===== src/rtl/timer_sequencer.sv =====
// Programmable one-shot / auto-reload timer sequencer around a WIDTH-bit up-counter.
// Start/stop/pause commands, prescaled ticks, one-cycle done pulse on terminal count.
module timer_sequencer #(
    parameter int WIDTH = 4,
    parameter int PRE_W = 4
) (
    input  logic             clk,
    input  logic             rst,
    input  logic             start,
    input  logic             stop,
    input  logic             pause,
    input  logic             mode,
    input  logic [WIDTH-1:0] load_val,
    input  logic [PRE_W-1:0] prescale,
    output logic [WIDTH-1:0] q,
    output logic             busy,
    output logic             done,
    output logic [1:0]       state
);

    typedef enum logic [1:0] {
        IDLE  = 2'b00,
        RUN   = 2'b01,
        PAUSE = 2'b10,
        DONE  = 2'b11
    } state_t;

    state_t           cur, nxt;
    logic [PRE_W-1:0] pre_cnt, pre_cnt_nxt;
    logic [WIDTH-1:0] q_nxt;
    logic             done_nxt;
    logic [WIDTH-1:0] term_l, term_nxt;
    logic             mode_l, mode_nxt;
    logic [PRE_W-1:0] prescale_l, prescale_nxt;

    logic tick;
    logic at_term;
    logic load;
    logic count_edge;

    assign tick    = (pre_cnt == prescale_l);
    assign at_term = (q == term_l);
    assign load    = ((cur == IDLE) || (cur == DONE)) && start && !stop;
    // The edge that leaves PAUSE counts like a RUN edge, so a pause of L cycles costs exactly L cycles.
    assign count_edge = ((cur == RUN) || (cur == PAUSE)) && !stop && !pause;

    always_ff @(posedge clk or negedge rst) begin
        if (!rst) cur <= IDLE;
        else      cur <= nxt;
    end

    always_comb begin
        nxt = cur;
        unique case (cur)
            IDLE: begin
                if (start && !stop) nxt = RUN;
            end
            RUN, PAUSE: begin
                if (stop)
                    nxt = IDLE;
                else if (pause)
                    nxt = PAUSE;
                else if (tick && at_term && !mode_l)
                    nxt = DONE;
                else
                    nxt = RUN;
            end
            DONE: begin
                if (stop)       nxt = IDLE;
                else if (start) nxt = RUN;
            end
            default: nxt = IDLE;
        endcase
    end

    always_comb begin
        q_nxt        = q;
        pre_cnt_nxt  = pre_cnt;
        done_nxt     = 1'b0;
        term_nxt     = term_l;
        mode_nxt     = mode_l;
        prescale_nxt = prescale_l;
        if (stop && (cur != IDLE)) begin
            q_nxt       = '0;
            pre_cnt_nxt = '0;
        end else if (load) begin
            term_nxt     = load_val;
            mode_nxt     = mode;
            prescale_nxt = prescale;
            q_nxt        = '0;
            pre_cnt_nxt  = '0;
        end else if (count_edge) begin
            if (tick) begin
                pre_cnt_nxt = '0;
                if (at_term) begin
                    done_nxt = 1'b1;
                    q_nxt    = mode_l ? '0 : q;
                end else begin
                    q_nxt = q + 1'b1;
                end
            end else begin
                pre_cnt_nxt = pre_cnt + 1'b1;
            end
        end
    end

    always_ff @(posedge clk or negedge rst) begin
        if (!rst) begin
            q          <= '0;
            pre_cnt    <= '0;
            done       <= 1'b0;
            term_l     <= '0;
            mode_l     <= 1'b0;
            prescale_l <= '0;
        end else begin
            q          <= q_nxt;
            pre_cnt    <= pre_cnt_nxt;
            done       <= done_nxt;
            term_l     <= term_nxt;
            mode_l     <= mode_nxt;
            prescale_l <= prescale_nxt;
        end
    end

    assign busy  = (cur == RUN) || (cur == PAUSE);
    assign state = cur;

endmodule


===== config.mk =====
export PLATFORM = ihp-sg13g2
export DESIGN_NAME = timer_sequencer
export DESIGN_NICKNAME = d
export VERILOG_FILES = /design/src/rtl/timer_sequencer.sv
export SDC_FILE = /design/constraint.sdc
export NUM_CORES = 1
export LEC_CHECK = 0
export BUFFER_PORTS_ARGS = -buffer_cell sg13g2_buf_2
export CORE_AREA = 18 18 81 84
export DETAILED_ROUTE_END_ITERATION = 6
export DIE_AREA = 0 0 99 102
export PLACE_DENSITY = 0.82
export SLEW_MARGIN = 20
export SYNTH_ARGS = -nofsm -noshare
export SYNTH_HDL_FRONTEND = slang
export SYNTH_SLANG_ARGS = --single-unit

===== constraint.sdc =====
create_clock -name clk -period 2.4 [get_ports clk]
set_input_delay 0.12 -clock clk [delete_from_list [all_inputs] [get_ports clk]]
set_output_delay 0.12 -clock clk [all_outputs]
set_load 0.05 [all_outputs]

Word-level counts from Yosys, hierarchy flattened
Index checks and enable logic that the tools add are counted.
{"block": "classes", "n_addsub": 2, "multipliers": 0, "n_div": 0, "order_cmp": 0, "n_eq_ne": 8, "n_shift": 0, "muxes": 22, "n_bitwise": 1, "n_reduce_logical": 21}
{"cell": "$mux 4", "n": 10}
{"cell": "$mux 2", "n": 6}
{"cell": "$add 4x1->4 const B", "n": 2}
{"cell": "$eq 4x4->1", "n": 2}
{"cell": "$logic_and 1x1->1", "n": 8}
{"cell": "$pmux 2 s3", "n": 1}
{"cell": "$reduce_bool 3->1", "n": 2}
{"cell": "$mux 1", "n": 5}
{"cell": "$eq 2x2->1 const B", "n": 2}
{"cell": "$ne 4x2->1 const B", "n": 1}
{"cell": "$reduce_and 2->1", "n": 2}
{"cell": "$logic_not 1->1", "n": 3}
{"cell": "$ne 3x3->1 const B", "n": 1}
{"cell": "$reduce_and 3->1", "n": 1}
{"cell": "$eq 2x1->1 const B", "n": 1}
{"cell": "$logic_not 2->1", "n": 1}
{"cell": "$logic_or 1x1->1", "n": 2}
{"cell": "$ne 2x1->1 const B", "n": 1}
{"cell": "$reduce_bool 2->1", "n": 1}
{"cell": "$reduce_or 2->1", "n": 1}
{"cell": "$not 1->1", "n": 1}
{"block": "totals", "ff_bits": 20, "latch_bits": 0, "ram_bits": 0, "mem_bits_ro": 0, "in_bits": 14, "output_inout_bits": 8, "word_cells": 61, "n_memories": 0}

Depth between registers and ports, before layout
Gate-level depths: netlist (run 1).
{"block": "depth", "depth_word": 7, "depth_mapped": 6, "mapped_depth_nobuf": 5}

Least setup slack after synthesis (run 1)
Ideal clock, no wire load.
{"block": "synth_path", "path_type": "flip-flop to flip-flop", "start": "register cur[1] (netlist: state[1])", "end": "register q[0]", "setup_time_ns": 0.123, "t_arrival_ns": 1.451, "required_ns": 2.277, "path_slack_ns": 0.826, "path_stages_with_launch": 7, "n_path_buf": 1, "synth_period_minus_slack_ns": 1.574, "cell_sequence": "dfrbpq_1 buf_8 xor2_1 nand2_1 or2_1 nor2_2 o21ai_1"}
{"block": "synth_via", "elab_chain_len": 6, "elab_cells_between_ends": 18, "cone_classes": "eq/ne (4); mux (2); reduce/logical (12)"}
{"item": "start, declared", "line": "28", "text": "state_t cur, nxt;"}
{"item": "start signal, assigned", "line": "49", "text": "else cur <= nxt;"}
{"item": "$eq 2x1->1 or $eq 2x2->1 (tied branches)"}
{"item": "$logic_or 1x1->1 *"}
{"item": "named net busy", "line": "16", "text": "output logic busy,"}
{"item": "$logic_and 1x1->1 * (2 in a row)", "line": "45", "text": "assign count_edge = ((cur == RUN) || (cur == PAUSE)) && !stop && !pause;"}
{"item": "$reduce_bool 3->1 (no line) *"}
{"item": "$reduce_and 3->1 (no line) *"}
{"item": "end signal, assigned", "line": "116", "text": "q <= q_nxt;"}
{"item": "end, declared", "line": "15", "text": "output logic [WIDTH-1:0] q,"}
The timed path passes the listed nets; every way through them passes the cells marked *.
A chain may end at the register's enable or synchronous reset.

Final worst setup path (run 1)
{"block": "layout_path", "start": "register cur[1] (netlist: state[1])", "end": "register q[0]"}
{"block": "layout_via", "elab_chain_len": 6, "elab_cells_between_ends": 18, "cone_classes": "eq/ne (4); mux (2); reduce/logical (12)"}
{"item": "$eq 2x2->1 (tied with other cells)", "line": "43", "text": "assign load = ((cur == IDLE) || (cur == DONE)) && start && !stop;"}
{"item": "$logic_or 1x1->1 (on tied branches)", "line": "43, 45"}
{"item": "$logic_and 1x1->1 (on tied branches) (2 in a row)", "line": "43, 45"}
{"item": "$ne 4x2->1 (no line) (tied with other cells)"}
{"item": "$reduce_and 3->1 (no line) or $mux 4 (tied branches)"}
Several ways; a longest one is shown, not always the timed one.

==> run summary, run 1 <==
Routed Antenna Nets: 0
dpl hpwl: 2636 microns
placed cell areas: 2074 sq um
Starting Density: 47.01%
setup bufs post-CTS: 0
FMAX: 744.5 MHz
post-synthesis net count: 118
DR DRC count: 0
area share of the largest cell type after synthesis: 51.97%
share of cells above drive strength 1: 21.21%
post_cts resized: 0
RSZ-0062 raised after global routing: no
fin. max-slew vios: 0
Worst-Skew Late Latency: 0.19 ns
Routed Wire Length: 3271 microns
Crit Path Category: reg -> reg
outcome: finished clean
HP Class: in -> reg
WP buf/inv: 1
crit start category: flop
Seq/Total Area, Yosys: 51.97%
Peak VDD IR: 1.488 mV
port buffer count: 21
global route total overflow: 0
CP required: 2.47 ns
crit-path leading delay family: compound AO/OA/AOI/OAI gates
largest net degree at the start of global routing: 9
Worst R2R Setup Slack: 1.06 ns
Avg Synthesized Cell Area: 18.13 sq um
Layout Skew: 0.005848 ns
final worst-path cycle share: 55.97%
Fin Setup TNS: 0 ns
Levels on crit path: 6
worst hold path stage count: 2
Crit Reg-Reg Endpoint: q[0]
Ys Warns: 1
Syn Inst Count: 104
# setup viols final: 0
Cells after DPL: 127
Tightest Pin Transition: 0.4062 ns
die area: 10100 sq um
synthesized area: 1885 sq um
MaxCap Viol Count: 0
P&R area growth vs syn: 12.42%
Final Wtd Congestion: 0.4777
WP data arrival: 1.41 ns
Worst slew margin: 83.80%
vias in the first global route: 830
Pwr Density: 408.8 nW/um^2
nets@finish: 148
Via density: 6.205
first-pass GRT wire length: 5256 microns
Yosys cell types: 23
All-Layer GR Usage: 4.933%
crit path to: q[0]
Tmin final: 1.343 ns
chip height: 102 microns
post-route insts no fill: 132
final instance area: 2119 sq um
Yosys reg bits: 20
Critical Path End Type: flop
CTS Sinks: 20
slowest stage delay, CP: 0.37 ns
CP startpoint: state[1]
cell accounting for the most synthesized area: dfrbpq_1
CTS H-tree depth: 2
slowest CP cell: a221oi_1
main flop type after synthesis: dfrbpq_1
first drt pass iteration count: 4
RR Startpoint: state[1]
worst r2r path cells: 6
DR WL/cell: 24.78 microns
Hold Vio Cnt, Final: 0
Pwr Total: 0.0008663 W
routed via count: 819
Pleak: 125.5 nW
max-fanout violation count: 0
critical-path maximum fanout: 8
CTS max path bufs: 2
Num CTS Buffers: 5
Worst-path clk slew: 0.06 ns
n_diodes: 0
initial antenna violation count: 0
row cnt: 17
CTS tree: done
number of I/O pins: 22
Area contributors post-synth: dfrbpq_1 52%, mux2_1 8.7%, xnor2_1 6.2%, nand2_1 3.8%, nor2_1 3.8%
n_taps: 0
Die X: 99 microns
clk root buf: buf_2
crit path cell chain: buf_1, a21o_1, a221oi_1, and2_2, nand3b_1, o21ai_1
DRT iter0 DRCs: 55
core area: 4010 sq um
CTS Hold Bufs: 0
cells by family (layout without fill, tap and decap cells):
| kind of cell | count (synthesis) | in the layout | share of synthesized area [%] |
|---|---|---|---|
| AO/OA/AOI/OAI | 15 | 15 | 7.700 |
| XOR/XNOR | 12 | 12 | 9.240 |
| buffers and inverters | 4 | 32 | 2.214 |
| flip-flops | 20 | 20 | 51.97 |
| multiplexers | 9 | 9 | 8.662 |
| AND/OR/NAND/NOR | 44 | 44 | 20.21 |
cells in the mapped netlist (2+ instances only):
cell type	n
nor2b_1	5
nand3_1	2
nor2_1	10
nand4_1	3
and2_1	6
a21oi_1	5
nor4_1	3
o21ai_1	8
xnor2_1	8
mux2_1	9
dfrbpq_1	20
inv_1	2
xor2_1	4
nand2_1	10
state kept, by name (all words and copies together), names as in the netlist:
signal      count
q               4
mode_l          1
done            1
state           2
term_l          4
pre_cnt         4
prescale_l      4
final cells by class:
| type | instances | area, sq um |
|---|---|---|
| fill | 240 | 1891 |
| sequential | 20 | 979.8 |
| multi-input combinational | 80 | 863.7 |
| timing repair buffer | 25 | 219.5 |
| clock buffer | 5 | 45.36 |
| inverter | 2 | 10.89 |
per-stage QoR:
stage	utilization (%)	hold slack, ns	setup slack [ns]
after floorplan	-	0.1759	0.8257
after global placement	51.72	0.2766	1.183
after detailed placement	51.72	0.2930	1.105
after CTS	52.85	0.08393	1.074
after global routing	52.85	0.07929	0.9664
final	52.85	0.08815	1.057
cells in the final DEF, fill, tap and decap left out, drive strengths merged, types with 4 or more instances in the layout:
cell type,synthesis,final
buf,2,30
dfrbpq,20,20
nor2,11,11
nand2,10,10
mux2,9,9
xnor2,8,8
o21ai,8,8
and2,7,7
nor2b,5,5
a21oi,5,5
xor2,4,4
worst min path at each step:
stage / endpoint / slack, ns / from
2_1_floorplan: state[1] / 0.18 / stop
3_3_place_gp: state[1] / 0.28 / stop
3_5_place_dp: state[1] / 0.29 / stop
4_1_cts: state[1] / 0.08 / stop
5_1_grt: state[0] / 0.08 / stop
6_report: state[1] / 0.09 / stop
where the power goes:
group          internal (W)  switching, W
logic             0.0000843      0.000100
registers          0.000533     0.0000411
clock network     0.0000414     0.0000659
total              0.000659      0.000207
layer usage:
metal,routed length [microns],global-route usage [%],vias up
Metal1,-,-,428
Metal2,1944,14.43,364
Metal3,1167,5.946,27
Metal4,159,0.2821,0
Metal5,0,0,-
Note: power is estimated with default switching activity, not from simulation.
==> inputs of run 2 (changes only) <==
==> constraint.sdc (replaced) <==
create_clock -name clk -period 1.29 [get_ports clk]
set_input_delay 0.0645 -clock clk [delete_from_list [all_inputs] [get_ports clk]]
set_output_delay 0.0645 -clock clk [all_outputs]
set_load 0.05 [all_outputs]
==> run 2 against run 1 <==
- wire length increased by 3.1%
- clock power increased by 120%
- sequential power grew 86%
- utilization is 2.3 points higher
- register-to-register slack lost 0.88 ns
- count of clock-buffer cells in the layout rose by 3
- sequential share of layout area shrank 1.7 points
- first-iteration DRC count up 100%
- flip-flop and latch count did not move
- largest cell class unchanged
==> run summary, run 2 (synthesis gave the netlist of run 1 again) <==
global route total overflow: 0 (unchanged)
first-pass GRT wire length: 5191 microns (was 5256 microns)
Final Wtd Congestion: 0.5447 (was 0.4777)
CP required: 1.38 ns (was 2.47 ns)
vias in the first global route: 826 (was 830)
crit path cell chain: dlygate4sd3_1, buf_2, nor2b_1, nor2b_1, buf_1, mux2_1 (was buf_1, a21o_1, a221oi_1, and2_2, nand3b_1, o21ai_1)
outcome: finished clean (unchanged)
initial antenna violation count: 0 (unchanged)
Routed Wire Length: 3372 microns (was 3271 microns)
DR DRC count: 0 (unchanged)
Metal3 routed WL: 1404 microns (was 1167 microns)
core area: 4010 sq um (unchanged)
routed via count: 845 (was 819)
clk root buf: buf_2 (unchanged)
commonest non-fill, non-tap cell in the layout: buf_2 (unchanged)
Worst-path clk slew: 0.07 ns (was 0.06 ns)
DRT iter0 DRCs: 110 (was 55)
Worst slew margin: 90.97% (was 83.80%)
DR WL/cell: 23.91 microns (was 24.78 microns)
max-fanout violation count: 0 (unchanged)
CP dominant cell by count: nor2b_1
MaxCap Viol Count: 0 (unchanged)
Fin Setup TNS: 0 ns (unchanged)
Pleak: 126.0 nW (was 125.5 nW)
WP data arrival: 1.22 ns (was 1.41 ns)
Hold Vio Cnt, Final: 0 (unchanged)
FMAX: 889.1 MHz
slowest stage delay, CP: 0.36 ns (was 0.37 ns)
port buffer count: 21 (unchanged)
Metal4 Routed Length: 136 microns (was 159 microns)
dpl hpwl: 2601 microns (was 2636 microns)
WP buf/inv: 3 (was 1)
Metal3 usage: 7.284% (was 5.946%)
P&R area growth vs syn: 17.23% (was 12.42%)
Die X: 99 microns (unchanged)
final instance area: 2210 sq um (was 2119 sq um)
Peak VDD IR: 4.150 mV (was 1.488 mV)
Crit Path Category: in -> reg (was reg -> reg)
n_diodes: 0 (unchanged)
Critical Path End Type: flop (unchanged)
Worst-Skew Late Latency: 0.21 ns (was 0.19 ns)
commonest cells after routing, fill and taps aside: 27 x buf_2, 18 x dfrbpq_1, 10 x nor2_1, 10 x buf_1 (was 26 x buf_2, 20 x dfrbpq_1, 10 x nor2_1, 10 x nand2_1, 9 x mux2_1)
final critical-path setup slack: 0.1653 ns (was 1.057 ns)
gr busiest metal: Metal2 (unchanged)
Num CTS Buffers: 5 (unchanged)
largest net degree at the start of global routing: 9 (unchanged)
n_taps: 0 (unchanged)
die area: 10100 sq um (unchanged)
CTS tree: done (unchanged)
fin. max-slew vios: 0 (unchanged)
pre-CTS WS: 0.05854 ns (was 1.105 ns)
GRT Metal2 Usage: 12.74% (was 14.43%)
critical-path maximum fanout: 8 (unchanged)
nets@finish: 154 (was 148)
RSZ-0062 raised after global routing: no (unchanged)
worst hold slack: 0.04485 ns (was 0.08815 ns)
Tmin final: 1.125 ns
first drt pass iteration count: 4 (unchanged)
Layout Skew: 0.008913 ns (was 0.005848 ns)
Starting Density: 47.01% (unchanged)
row cnt: 17 (unchanged)
All-Layer GR Usage: 4.871% (was 4.933%)
chip height: 102 microns (unchanged)
WL Metal2: 1831 microns (was 1944 microns)
post_cts resized: 0 (unchanged)
crit-path leading delay family: buffers and inverters (was compound AO/OA/AOI/OAI gates)
number of I/O pins: 22 (unchanged)
HP Class: in -> reg (unchanged)
CTS max path bufs: 2 (unchanged)
CTS Sinks: 20 (unchanged)
# setup viols final: 0 (unchanged)
Via density: 5.993 (was 6.205)
placed cell areas: 2096 sq um (was 2074 sq um)
crit start category: input pin (was flop)
Routed Antenna Nets: 0 (unchanged)
final worst-path cycle share: 87.19%
share of cells above drive strength 1: 23.40% (was 21.21%)
Pwr Density: 757.9 nW/um^2 (was 408.8 nW/um^2)
slowest CP cell: dlygate4sd3_1 (was a221oi_1)
Pwr Total: 0.001675 W (was 0.0008663 W)
Metal4 global-route usage: 0% (was 0.2821%)
CTS H-tree depth: 2 (unchanged)
Tightest Pin Transition: 0.2263 ns (was 0.4062 ns)
run 2: cell count changes in the layout (fill, tap and decap cells not counted):
| cell | before | now |
|---|---|---|
| dfrbpq_2 | 0 | 2 |
| dfrbpq_1 | 20 | 18 |
| buf_1 | 4 | 10 |
| nand2_2 | 0 | 1 |
| buf_4 | 0 | 1 |
| dlygate4sd3_1 | 0 | 1 |
| buf_2 | 26 | 27 |
| nand2_1 | 10 | 9 |
run 2: area by class of cell:
class	instances	area, sq um
Multi-Input combinational cell	80	867.3
Clock buffer	8	67.13
Sequential cell	20	983.4
Inverter	2	10.89
Timing Repair Buffer	31	281.2
Fill cell	212	1800
run 2: power breakdown:
part,total [W],switching [W],internal [W]
clock network,0.000240,0.000137,0.000103
registers,0.00107,0.0000766,0.000993
logic,0.000366,0.000194,0.000171
total,0.00167,0.000407,0.00127
run 2: worst paths after layout:
check | start | endpoint | slack (ns) | depth (start not counted)
setup reg to reg | q[1] | q[1] | 0.18 | 5
setup / recovery | stop | prescale_l[1] | 0.17 | 6
hold reg to reg | mode_l | mode_l | 0.33 | 1
min in group asynchronous | rst | term_l[0] | 0.09 | 1
hold / removal | load_val[2] | term_l[2] | 0.04 | 2
max in group asynchronous | rst | state[0] | 0.91 | 2
run 2: what timing repair did:
item                                    in CTS  in global routing
endpoints found under the setup margin       0                  4
setup buffers                                0                  3
hold buffers                                 0                  1
hold endpoints to repair                     0                  2
run 2: through the flow:
stage                     cells  util (%)
after floorplan             104         -
after detailed placement    129     52.26
after CTS                   137     53.94
after global routing        141     55.11
after global placement      129     52.26
final                       141     55.11
run 2: routing by layer:
metal / vias up / part of all wire [%]
Metal5: - / 0
Metal2: 375 / 54
Metal4: 0 / 4.0
Metal1: 441 / -
Metal3: 29 / 42
